`src/rtl/wb_port_scheduler.sv`:
```
// Write-back port scheduler: arbitrates the single register-file write port between
// the in-order WB stage and a small in-order FIFO of long-latency unit results.
module wb_port_scheduler #(
    parameter int DEPTH        = 2,
    parameter int STARVE_LIMIT = 4
) (
    input  logic        CLK,
    input  logic        Reset,
    input  logic        WB_Valid,
    input  logic        WB_RegWre,
    input  logic [4:0]  WB_Rd,
    input  logic [1:0]  WB_Src,
    input  logic        LU_Valid,
    input  logic [4:0]  LU_Rd,
    input  logic [31:0] LU_Data,
    output logic        LU_Ready,
    output logic [1:0]  DBDataSrc,
    output logic [31:0] LUDataOut,
    output logic        RegWre,
    output logic [4:0]  WriteReg,
    output logic        Stall,
    output logic        LU_Pending
);

    localparam int PTR_W  = $clog2(DEPTH);
    localparam int CNT_W  = PTR_W + 1;
    localparam int WAIT_W = $clog2(STARVE_LIMIT + 1);

    localparam logic [CNT_W-1:0]  FULL_CNT = CNT_W'(DEPTH);
    localparam logic [WAIT_W-1:0] LIMIT    = WAIT_W'(STARVE_LIMIT);
    localparam logic [1:0]        SRC_LU   = 2'b11;

    logic [4:0]        rdMem   [DEPTH];
    logic [31:0]       dataMem [DEPTH];
    logic [PTR_W-1:0]  rdPtr;
    logic [PTR_W-1:0]  wrPtr;
    logic [CNT_W-1:0]  count;
    logic [WAIT_W-1:0] waitCnt;

    logic fifoEmpty;
    logic fifoFull;
    logic pipeWr;
    logic forceDrain;
    logic pop;
    logic push;
    logic bypass;

    function automatic logic [WAIT_W-1:0] satInc(input logic [WAIT_W-1:0] v);
        return (v >= LIMIT) ? LIMIT : v + WAIT_W'(1);
    endfunction

    assign fifoEmpty  = (count == '0);
    assign fifoFull   = (count == FULL_CNT);
    assign pipeWr     = WB_Valid & WB_RegWre & (WB_Rd != 5'd0);
    assign forceDrain = !Reset & !fifoEmpty & (waitCnt >= LIMIT);

    // The head leaves either by force or whenever the pipeline leaves the port free.
    assign pop        = !Reset & !fifoEmpty & (forceDrain | !pipeWr);
    assign bypass     = !Reset & fifoEmpty & !pipeWr & LU_Valid & (LU_Rd != 5'd0);
    assign LU_Ready   = !Reset & (!fifoFull | pop);
    assign push       = LU_Valid & LU_Ready & (LU_Rd != 5'd0) & !bypass;
    assign LU_Pending = !Reset & !fifoEmpty;

    always_comb begin
        RegWre    = 1'b0;
        WriteReg  = 5'd0;
        DBDataSrc = 2'b00;
        LUDataOut = 32'd0;
        Stall     = 1'b0;
        if (!Reset) begin
            if (forceDrain) begin
                Stall     = 1'b1;
                RegWre    = 1'b1;
                WriteReg  = rdMem[rdPtr];
                DBDataSrc = SRC_LU;
                LUDataOut = dataMem[rdPtr];
            end else if (pipeWr) begin
                RegWre    = 1'b1;
                WriteReg  = WB_Rd;
                DBDataSrc = WB_Src;
            end else if (!fifoEmpty) begin
                RegWre    = 1'b1;
                WriteReg  = rdMem[rdPtr];
                DBDataSrc = SRC_LU;
                LUDataOut = dataMem[rdPtr];
            end else if (bypass) begin
                RegWre    = 1'b1;
                WriteReg  = LU_Rd;
                DBDataSrc = SRC_LU;
                LUDataOut = LU_Data;
            end else if (WB_Valid) begin
                DBDataSrc = WB_Src;
            end
        end
    end

    // Queue storage carries data only; validity is tracked by the pointers and count.
    always_ff @(posedge CLK) begin
        if (push) begin
            rdMem[wrPtr]   <= LU_Rd;
            dataMem[wrPtr] <= LU_Data;
        end
    end

    always_ff @(posedge CLK or posedge Reset) begin
        if (Reset) begin
            rdPtr   <= '0;
            wrPtr   <= '0;
            count   <= '0;
            waitCnt <= '0;
        end else begin
            if (push) wrPtr <= wrPtr + PTR_W'(1);
            if (pop)  rdPtr <= rdPtr + PTR_W'(1);
            case ({push, pop})
                2'b10:   count <= count + CNT_W'(1);
                2'b01:   count <= count - CNT_W'(1);
                default: count <= count;
            endcase
            if (pop || fifoEmpty) waitCnt <= '0;
            else                  waitCnt <= satInc(waitCnt);
        end
    end

endmodule

```
`config.mk`:
```
export PLATFORM = asap7
export DESIGN_NAME = wb_port_scheduler
export DESIGN_NICKNAME = d
export VERILOG_FILES = /design/src/rtl/wb_port_scheduler.sv
export SDC_FILE = /design/constraint.sdc
export NUM_CORES = 1
export LEC_CHECK = 0
export BUFFER_PORTS_ARGS = -buffer_cell BUFx2_ASAP7_75t_R
export CORE_UTILIZATION = 40
export CORNER = TC
export CTS_CLUSTER_DIAMETER = 8
export CTS_CLUSTER_SIZE = 10
export DETAILED_ROUTE_END_ITERATION = 10
export GPL_TIMING_DRIVEN = 0
export PLACE_DENSITY_LB_ADDON = 0.3
export SYNTH_ARGS = -nofsm -noshare
export SYNTH_HDL_FRONTEND = slang
export SYNTH_SLANG_ARGS = --single-unit
```
`constraint.sdc`:
```
# times in ps, capacitances in fF
create_clock -name CLK -period 440 [get_ports CLK]
set_input_delay 66 -clock CLK [delete_from_list [all_inputs] [get_ports CLK]]
set_output_delay 66 -clock CLK [all_outputs]
set_load 10 [all_outputs]
```
* Word-level counts from Yosys, hierarchy flattened
Memory sizes are Yosys's and may differ from the RTL's.
Cells that the tools add are included.
** Cells by class
- Add/subtract/negate cells :: 5
- Bitwise logic cells :: 15
- Multiplexer cells :: 28
- Reduce and logical (&&, ||, !) cells :: 10
- Eq/ne operators :: 3
- $lt $le $gt $ge :: 1
** Operator list (count)
- 32-bit 2-to-1 mux :: 5
- 5-bit 2-to-1 mux :: 5
- 1-bit AND :: 13
- 2-bit 2-to-1 mux :: 6
- 5-bit nonzero test :: 2
- 1-bit 2-to-1 mux :: 9
- 3-bit 2-to-1 mux :: 2
- 1-bit logical NOT :: 5
- 2-bit == test (second input constant) :: 2
- 2-bit one-hot mux with 2 select lines :: 1
- 3-bit by 1-bit adder with 3-bit output (second input constant) :: 1
- 3-bit >= comparator (second input constant) :: 1
- 1-bit adder (second input constant) :: 2
- 2-bit by 1-bit adder with 2-bit output (second input constant) :: 1
- 2-bit by 1-bit == test with 1-bit output (second input constant) :: 1
- 2-bit logical NOT :: 1
- 1-bit bitwise OR :: 2
- 2-bit nonzero test :: 1
- 2-bit by 1-bit subtractor with 2-bit output (second input constant) :: 1
- 1-bit logical OR :: 1
** Word-level totals
- Input port bits :: 49
- Memories kept :: 2
- Output and inout bits :: 43
- Flip-flop bits (word level) :: 7
- Bits in writable memories :: 74
- Word-level logic and storage cells :: 68
** Memories
- dataMem :: words 2, bits a word 32, rd ports 1, clocked after memory_dff 0, write ports 1, RTL line 34 : logic [31:0] dataMem [DEPTH];
- rdMem :: words 2, bits a word 5, rd ports 1, clocked after memory_dff 0, write ports 1, RTL line 33 : logic [4:0] rdMem [DEPTH];

* Longest topological paths before layout
Gate-level depths: netlist (run 1).
- Depth in word-level cells :: 13
- Mapped depth :: 7

* Worst setup path after synthesis (run 1)
Ideal clock, no wire load.
- Path type :: reg-to-output
- Start point :: register count[0]
- End point :: output port LUDataOut[22]
- Slack :: 51.4 ps
- Data arrival time :: 322.6 ps
- Data required time :: 374.0 ps
- Cell stages (with the launch flop) :: 8
- Path buffers :: 2
- Path through :: DFFASRHQNx1 > AO21x1 > NOR2x1 > AO21x1 > BUFx2 > BUFx2 > AO32x1 > AND2x2
** Between the ends
- Cells in the longest elaborated chain, start to end :: 10
- Elaborated cells on any way between the ends :: 13
** RTL lines
- from (decl) :: RTL line 37 : logic [CNT_W-1:0] count;
- from (signal assigned) :: RTL line 115 : 2'b10: count <= count + CNT_W'(1);
- from (signal assigned) :: RTL line 116 : 2'b01: count <= count - CNT_W'(1);
- from (signal assigned) :: RTL line 117 : default: count <= count;
- 2-bit logical NOT * :: RTL line 52 : assign fifoEmpty = (count == '0);
- 1-bit AND (4 in a row) :: RTL line 59 : assign bypass = !Reset & fifoEmpty & !pipeWr & LU_Valid & (LU_Rd != 5'd0);
- 32-bit 2-to-1 mux :: RTL line 86 : end else if (bypass) begin
- 32-bit 2-to-1 mux :: RTL line 81 : end else if (!fifoEmpty) begin
- 32-bit 2-to-1 mux :: RTL line 77 : end else if (pipeWr) begin
- 32-bit 2-to-1 mux * :: RTL line 71 : if (forceDrain) begin
- 32-bit 2-to-1 mux * :: RTL line 70 : if (!Reset) begin
- to (decl) :: RTL line 18 : output logic [31:0] LUDataOut,
Mark *: on every way between the ends. The rest lies on a longest branch, timed or not.

* Final worst setup path (run 1)
- Start point :: register count[1]
- End point :: output port LUDataOut[13]
The elaborated chain is that of the path after synthesis.

==> metrics.cfg, run 1 <==
[outcome]
status=complete, no violations

[pwr]
p_total_mw=1.31
power_leakage_nw=65.1
power_density_nw_per_um2=17600
irDropWorstVdd_v=0.00334

[timing]
max_freq_mhz=2330
finalSetupTns_ps=0
finalCritPeriodShare_pct=97.7
slew_violations=0
hold_viol=0
finalSetupViolCount=0
holdWs_ps=24.8
worst_pin_slew_ps=110
relSlewSlack_pct=65.6
rsz0062_at_grt=false
min_period_ps=430
skew_ps=3.71

[flow_run]
cap_violations=0

[synthesis]
synth_seq_cells=81
ys_warn_count=1
yosysSeqAreaShare_pct=39.3
syn_avg_cell_area_sq_um=0.132
synth_area_sq_um=61.7
synth_cell_types=27
syn_inst=467

[clock_tree]
clock_latency_ps=64
root_buffer=BUFx4
cts_buffers=9
htreeDepth=3
cts_hold_buf=0
clkSinkCount=81
clkSlewWorstSetupHoldPaths_ps=25
ctsLongestPathBuffers=2
cts_tree=built

[die]
rows=45
start_util_pct=41.1
die_area_sq_um=208
fp.dieH_um=14.4
io_pins=92
die_x_um=14.4
core_sq_um=150

[place]
io_buffers=91
place.gp.congestion=0.566
hpwl_um=986

[worst_setup_path]
start_kind=flip-flop
crit_fanout=10
arrival_ps=364
critPathKind=reg2out
end_kind=output pin
crit_required_ps=374

[drt]
wl_m4_um=146
dr.first_iter.drc_count=103
dr.pass1.iters=4
drtAntennaViolNets=0
drc=0
post_drt_wl_per_cell_um=2.06
route.m3.wl_um=625
wl_m2_um=574
via_per_inst=6.93
routed_wl_mm=1.39
vias=4685

[global_route]
globalRoute.totalOverflow=0
grt_max_degree=17
grt.total_usage_pct=8.32
grt_pass1_wl_mm=2.24
grt_pass1_vias=4510

[hold_path]
hold_path_class=in2reg

[finish]
finalNetCount=630
syn_to_final_growth_pct=20.9
num_antenna_cells=0
drive_gt1_share_pct=46.8
final_cell_mix=NAND2x1 (144), BUFx2 (81), OA21x2 (77), DFFHQNx1 (74), AO32x1 (42)
final_common_cell=NAND2x1
utilization_pct=49.7

## repair_timing
item,in CTS,in global routing
gates resized for setup,25,25
pin swaps,1,2
setup buffers,3,3
endpoints found under the setup margin,32,31
## power breakdown
group	internal [mW]	switching [mW]	total, mW
sequential	0.402	0.0863	0.488
combinational	0.324	0.354	0.678
clock	0.0712	0.0774	0.149
total	0.796	0.518	1.31
## Yosys cell counts
library cell	count	share of area, %
AND2x2	35	5.0
AND3x1	6	0.85
AND4x1	1	0.17
AND5x1	1	0.19
AO21x1	3	0.43
AO32x1	42	7.9
AOI211x1	2	0.57
AOI21x1	2	0.38
BUFx12f	6	2.6
BUFx2	21	2.5
BUFx3	6	0.85
BUFx6f	2	0.47
DFFASRHQNx1	7	4.3
DFFHQNx1	74	35
INVx1	8	0.57
NAND2x1	145	21
NOR2x1	5	0.71
OA211x2	2	0.38
OA21x2	77	13
OAI21x1	6	1.1
OR2x2	5	0.71
OR3x1	1	0.14
OR4x1	2	0.33
OR5x1	4	0.76
TIEHIx1	1	0.071
XNOR2x2	2	0.52
XOR2x2	1	0.26
## critical path: stages, from the launching register on
cell,delay [ps]
DFFASRHQNx1,79
AO21x2,38
NOR2x2,16
AO21x1,32
BUFx6f,25
BUFx4f,26
AO32x1,30
AND2x2,20
BUFx3,28
## layer usage
metal / vias to the layer above / global-route usage (%) / share of wire [%]
M7: - / 0 / 0
M6: 0 / 0 / 0
M5: 0 / 2.59 / 3.4
M4: 47 / 2.92 / 10
M3: 318 / 15.2 / 45
M2: 2489 / 20.1 / 41
M1: 1831 / - / -
## flip-flops by register name (all words and copies together), names as in the netlist
register	count
waitCnt	3
count	2
rdMem	10
wrPtr	1
rdPtr	1
dataMem	64
## through the flow
stage	worst slack (ps)	area, sq um	cells
detailed placement	-4.66	71.2	654
global route	1.46	74.6	676
floorplan	51.4	62.0	473
finish	10.1	74.6	676
CTS	-1.97	73.7	673
global placement	-5.41	71.2	654
## final timing paths
kind | startpoint | end | slack (ps) | depth (start not counted)
worst max register to register | count[1]$_DFFE_PP0P_ | dataMem[0][27]$_DFFE_PP_ | 135 | 7
worst min-delay path | LU_Data[17] | dataMem[1][17]$_DFFE_PP_ | 25 | 2
worst min register to register | rdMem[1][3]$_DFFE_PP_ | rdMem[1][3]$_DFFE_PP_ | 64 | 2
worst max-delay path | count[1]$_DFFE_PP0P_ | LUDataOut[13] | 10 | 8
max in group asynchronous | Reset | waitCnt[1]$_DFF_PP0_ | 311 | 4
min in group asynchronous | Reset | waitCnt[0]$_DFF_PP0_ | 93 | 4
## area by class of cell
type | instances | area, sq um
fillers | 782 | 75.6
multi-input cells | 342 | 33.3
flip-flops and latches | 81 | 24.2
repair buffers | 97 | 7.81
plain buffers | 35 | 4.13
well taps | 90 | 2.62
clock buffers | 13 | 1.62
inverters | 8 | 0.350
tie cells | 7 | 0.306
clock inverters | 3 | 0.248
## kinds of logic after synthesis
logic type / synth area share, %
other: 0.0709
buffers and inverters: 6.93
DFF: 39.3
and+or+nand+nor: 29.4
xor gates and xnor gates: 0.780
AOI/OAI and AO/OA: 23.6
Power figures use the tool's default switching activity.
==> run 2: changes to the inputs <==
==> constraint.sdc (replaced) <==
# times in ps, capacitances in fF
create_clock -name CLK -period 440 [get_ports CLK]
set_input_delay 44 -clock CLK [delete_from_list [all_inputs] [get_ports CLK]]
set_output_delay 44 -clock CLK [all_outputs]
set_load 10 [all_outputs]
==> run 2 against run 1 <==
Critical endpoint is now LUDataOut[16]. Utilization increased by 0.64 points. Critical path depth unchanged. Largest power group unchanged. Via count increased by 3.0%. Non-clock buffer count increased by 26. Wire length increased by 1.1%. Highest routed layer unchanged. Final cell count increased by 3.8%. Largest cell class unchanged.
==> metrics.cfg, run 2 (synthesized netlist as in run 1, its figures left out) <==
[finish]
drive_gt1_share_pct=48.4
num_antenna_cells=0
nFillCells=788
finalNetCount=656
final_cell_mix=NAND2x1 (145), BUFx2 (135), OA21x2 (77), DFFHQNx1 (74), AO32x1 (42)
final_common_cell=NAND2x1
top_regs=dataMem x64, rdMem x10, waitCnt x3
utilization_pct=50.3
largest_reg_flops=64
postLayoutCellArea_sq_um=75.6
syn_to_final_growth_pct=22.5
fin_cells=702
top_register=dataMem

[timing]
finalSetupViolCount=0
relSlewSlack_pct=65.7
finalCritPeriodShare_pct=96.8
slew_violations=0
skew_ps=3.78
max_freq_mhz=2350
hold_viol=0
rsz0062_at_grt=true
min_period_ps=426
setup_slack_ps=13.9
finalSetupTns_ps=0
worst_pin_slew_ps=110

[clock_tree]
root_buffer=BUFx4
ctsLongestPathBuffers=2
clkSlewWorstSetupHoldPaths_ps=25
htreeDepth=3
clkSinkCount=81
clock_latency_ps=64
cts_tree=built
cts_buffers=9

[drt]
via_per_inst=6.87
routed_wl_mm=1.41
vias=4824
dr.first_iter.drc_count=121
dr.pass1.iters=3
post_drt_wl_per_cell_um=2.01
drc=0
drtAntennaViolNets=0

[worst_setup_path]
reg2reg_depth=7
crit_required_ps=396
reg2reg_setup_slack_ps=129
r2r_end=dataMem[0][27]$_DFFE_PP_
crit_path_cell_trace=AO21x1, NOR2x1, AO21x1, BUFx3, BUFx3, AO32x1, AND2x2, BUFx2
critPathKind=reg2out
crit_family=buffers and inverters
critPathBufInv=3
timing.rr.start=count[1]$_DFFE_PP0P_
max_stage_delay_ps=77
critPathSlowestCell=DFFASRHQNx1
crit_fanout=10
end_kind=output pin
arrival_ps=382
start_kind=flip-flop

[die]
start_util_pct=41.1
rows=45
fp.dieH_um=14.4
io_pins=92
die_area_sq_um=208
core_sq_um=150
die_x_um=14.4

[pwr]
power_density_nw_per_um2=17200
power_leakage_nw=64.7
irDropWorstVdd_v=0.00333

[global_route]
grt.total_usage_pct=8.31
grt_pass1_vias=4502
grt_pass1_wl_mm=2.23
grt_max_degree=17
globalRoute.totalOverflow=0

[place]
place_ws_ps=39.3
placedCellCount=654
place.gp.congestion=0.566
io_buffers=91
placed_cell_area_sq_um=71.2
hpwl_um=986

[hold_path]
min-delay-start=LU_Data[3]
min_to=dataMem[0][3]$_DFFE_PP_
hold_path_class=in2reg
min_path_cells=2

[flow_run]
cap_violations=0

[outcome]
status=complete, no violations

==> run 2: changes by cell type in the layout (fill, tap and decap cells not counted), sizes merged <==
cell,delta
BUF,+26
==> run 2: final cells by class <==
cell class	instances	area (sq um)	area share, %
multi-input combinational	342	33.1	43.9
sequential	81	24.2	32.1
timing repair buffer	123	9.08	12.0
buffer	35	3.97	5.25
tap	90	2.62	3.47
clock buffer	13	1.62	2.14
inverter	8	0.350	0.463
tie	7	0.306	0.405
clock inverter	3	0.248	0.328
==> run 2: worst max-delay path by stage <==
stage | start | end | slack (ps) | depth (start not counted)
4_1_cts | count[1]$_DFFE_PP0P_ | LUDataOut[22] | 2 | 8
2_1_floorplan | count[0]$_DFFE_PP0P_ | LUDataOut[22] | 73 | 7
5_1_grt | count[0]$_DFFE_PP0P_ | LUDataOut[30] | -2 | 7
6_report | count[1]$_DFFE_PP0P_ | LUDataOut[16] | 14 | 8
3_5_place_dp | WB_Rd[4] | LUDataOut[26] | 39 | 8
3_3_place_gp | WB_Rd[4] | LUDataOut[30] | 39 | 8
==> run 2: through the flow <==
stage	total power [mW]	hold WS, ps
global placement	1.15	64.1
detailed placement	1.15	64.6
finish	1.30	3.79
global route	1.35	0.274
floorplan	1.05	54.8
CTS	1.30	0.529
==> run 2: repair_timing <==
item                       4_1_cts  5_1_grt
setup buffers                    3        2
pin swaps                        1        0
gates resized for setup          0        6
setup endpoints to repair       31       29
hold buffers                     0       27
hold endpoints to repair         0       50
==> run 2: metal layers <==
metal / routed length, um / track usage (%)
M7: 0 / 0
M6: 0 / 0
M5: 39 / 2.59
M4: 142 / 2.88
M3: 638 / 15.2
M2: 588 / 20.1
==> run 2: power breakdown <==
part | total (mW) | switching [mW] | internal (mW)
Sequential | 0.487 | 0.0856 | 0.402
Clock | 0.149 | 0.0777 | 0.0712
Combinational | 0.665 | 0.353 | 0.313
==> run 3: changes to the inputs <==
Settings changed: CORE_ASPECT_RATIO set to 1.1, RECOVER_POWER set to 100.
Clock period 440 ps to 370 ps, I/O delays scaled along.
==> run 3 against run 2 <==
Register-to-register slack worse by 85 ps. Worst hold slack gained 7.5 ps. Via count is 1.4% higher. Total power increased by 29%. Sequential share of layout area fell by 2.3 points. Final cell count up 3.6%. Highest routed layer unchanged. Design area up 7.7%. Wire length rose by 3.3%. The run now ends with setup timing unresolved. Count of clock-buffer cells in the layout is 2 higher.
==> metrics.cfg, run 3 (synthesized netlist as in run 1, its figures left out) <==
[pwr]
p_int_mw=1.05
seqPwrFrac_pct=34.5
power_leakage_nw=76.5
clockPowerShare_pct=13.1
combPwrFrac_pct=52.4
irDropWorstVdd_v=0.00437
power_density_nw_per_um2=20700
p_sw_mw=0.632
swShare_pct=37.6

[finish]
multi_input_area_sq_um=33.3
final_common_cell=NAND2x1
seq_area_sq_um=24.2
fin_cells=727
drive_gt1_share_pct=50.9
syn_to_final_growth_pct=31.9
final_cell_mix=NAND2x1 (144), BUFx2 (106), OA21x2 (77), DFFHQNx1 (74), AO32x1 (42)
finalNetCount=677
num_antenna_cells=0
nFillCells=794
top_regs=dataMem x64, rdMem x10, waitCnt x3
top_register=dataMem
utilization_pct=54.5
largest_reg_flops=64

[clock_tree]
root_buffer=BUFx4
clkSlewWorstSetupHoldPaths_ps=27
clock_latency_ps=65
cts_tree=built
cts_buffers=9
clkSinkCount=81
htreeDepth=3
ctsLongestPathBuffers=2

[timing]
setup_slack_ps=-14.0
relSlewSlack_pct=79.4
max_freq_mhz=2600
rsz0062_at_grt=true
slew_violations=0
finalSetupViolCount=30
hold_viol=0
skew_ps=3.87
worst_pin_slew_ps=65.8
min_period_ps=384
finalCritPeriodShare_pct=104

[die]
start_util_pct=41.3
rows=47
die_area_sq_um=208
io_pins=92
core_sq_um=149
die_x_um=13.8
fp.dieH_um=15.0

[worst_setup_path]
arrival_ps=347
reg2reg_depth=9
critPathSlowestCell=DFFASRHQNx1
reg2reg_setup_slack_ps=44
crit_path_cell_trace=AO21x2, NOR2x1, AO21x2, BUFx6f, BUFx12f, AO32x1, AND2x2, BUFx6f
crit_fanout=10
crit_required_ps=333
end_kind=output pin
timing.rr.start=count[1]$_DFFE_PP0P_
crit_family=compound AO/OA/AOI/OAI gates
critPathBufInv=3
critPathKind=reg2out
r2r_end=dataMem[1][6]$_DFFE_PP_
start_kind=flip-flop
max_stage_delay_ps=79

[place]
hpwl_um=1000
place.gp.congestion=0.535
io_buffers=91
placedCellCount=658

[drt]
wl_m4_um=137
route.m3.wl_um=700
via_per_inst=6.73
drtAntennaViolNets=0
dr.pass1.iters=3
dr.first_iter.drc_count=90
vias=4891
wl_m2_um=579
drc=0
routed_wl_mm=1.46
post_drt_wl_per_cell_um=2.00

[global_route]
use_m4_pct=3.81
grt_util_m3_pct=17.1
grt.total_usage_pct=8.65
grt_pass1_vias=4836
globalRoute.totalOverflow=0
grt_busiest_layer=M2
grt_max_degree=17
grt_pass1_wl_mm=2.32
use_m2_pct=19.2

[flow_run]
cap_violations=0

[hold_path]
min_to=dataMem[1][23]$_DFFE_PP_
min-delay-start=LU_Data[23]
min_path_cells=3
hold_path_class=in2reg

[outcome]
status=complete, but fails checks
violations=setup timing

[run 3: cell count changes in the layout (fill, tap and decap cells not counted), sizes merged]
cell / delta
BUF: +23
INV: -2
[run 3: layout make-up]
class                      count  share of cell area [%]
sequential                    81                    29.8
inverter                       8                   0.448
tie                            7                   0.376
timing repair buffer         144                    16.4
clock buffer                  15                    2.94
buffer                        35                    5.57
clock inverter                 1                  0.0896
tap                           94                    3.37
multi-input combinational    342                    41.0
[run 3: worst max path at each step]
stage                               from            end  slack, ps  depth (start not counted)
finish              count[0]$_DFFE_PP0P_  LUDataOut[25]        -14                          8
floorplan           count[0]$_DFFE_PP0P_  LUDataOut[22]         10                          7
detailed placement              WB_Rd[4]  LUDataOut[25]        -23                          8
global placement                WB_Rd[4]  LUDataOut[25]        -20                          8
global route        count[0]$_DFFE_PP0P_  LUDataOut[25]        -25                          8
CTS                 count[1]$_DFFE_PP0P_  LUDataOut[10]        -10                          8
[run 3: worst min-delay path: cells and delay by family]
| kind | cells | cell delay (ps) |
|---|---|---|
| buffers and inverters | 2 | 34 |
| AO/OA/AOI/OAI | 1 | 23 |
[run 3: stage by stage]
stage / hold WS (ps) / power, mW / TNS [ps] / worst slack [ps] / instance area, sq um
2_1_floorplan: 47.8 / 1.25 / 0 / 10.4 / 62.0
3_3_place_gp: 64.1 / 1.36 / -480 / -20.1 / 71.3
3_5_place_dp: 64.2 / 1.37 / -517 / -22.6 / 71.3
4_1_cts: 9.53 / 1.66 / -181 / -10.1 / 80.1
5_1_grt: 7.52 / 1.73 / -651 / -25.2 / 81.4
6_report: 11.3 / 1.68 / -267 / -14.0 / 81.4
[run 3: routing by layer]
| metal | vias to the layer above | part of all wire, % |
|---|---|---|
| M7 | - | 0 |
| M6 | 0 | 0 |
| M5 | 0 | 2.7 |
| M4 | 41 | 9.4 |
| M3 | 288 | 48 |
| M2 | 2637 | 40 |
| M1 | 1925 | - |
[run 3: power by group through the flow]
stage	Sequential [mW]	Clock, mW	Combinational (mW)
floorplan	0.584	0	0.667
global placement	0.590	0	0.771
detailed placement	0.593	0	0.777
CTS	0.581	0.222	0.861
global route	0.589	0.229	0.914
finish	0.581	0.220	0.881
[run 3: what timing repair did]
| item | in CTS | in global routing |
|---|---|---|
| setup endpoints to repair | 39 | 39 |
| pin swaps | 4 | 1 |
| setup buffers | 11 | 3 |
| hold buffers | 37 | 0 |
| cloned | 1 | 1 |
| resized for setup | 103 | 31 |
| endpoints found under the hold margin | 74 | 0 |
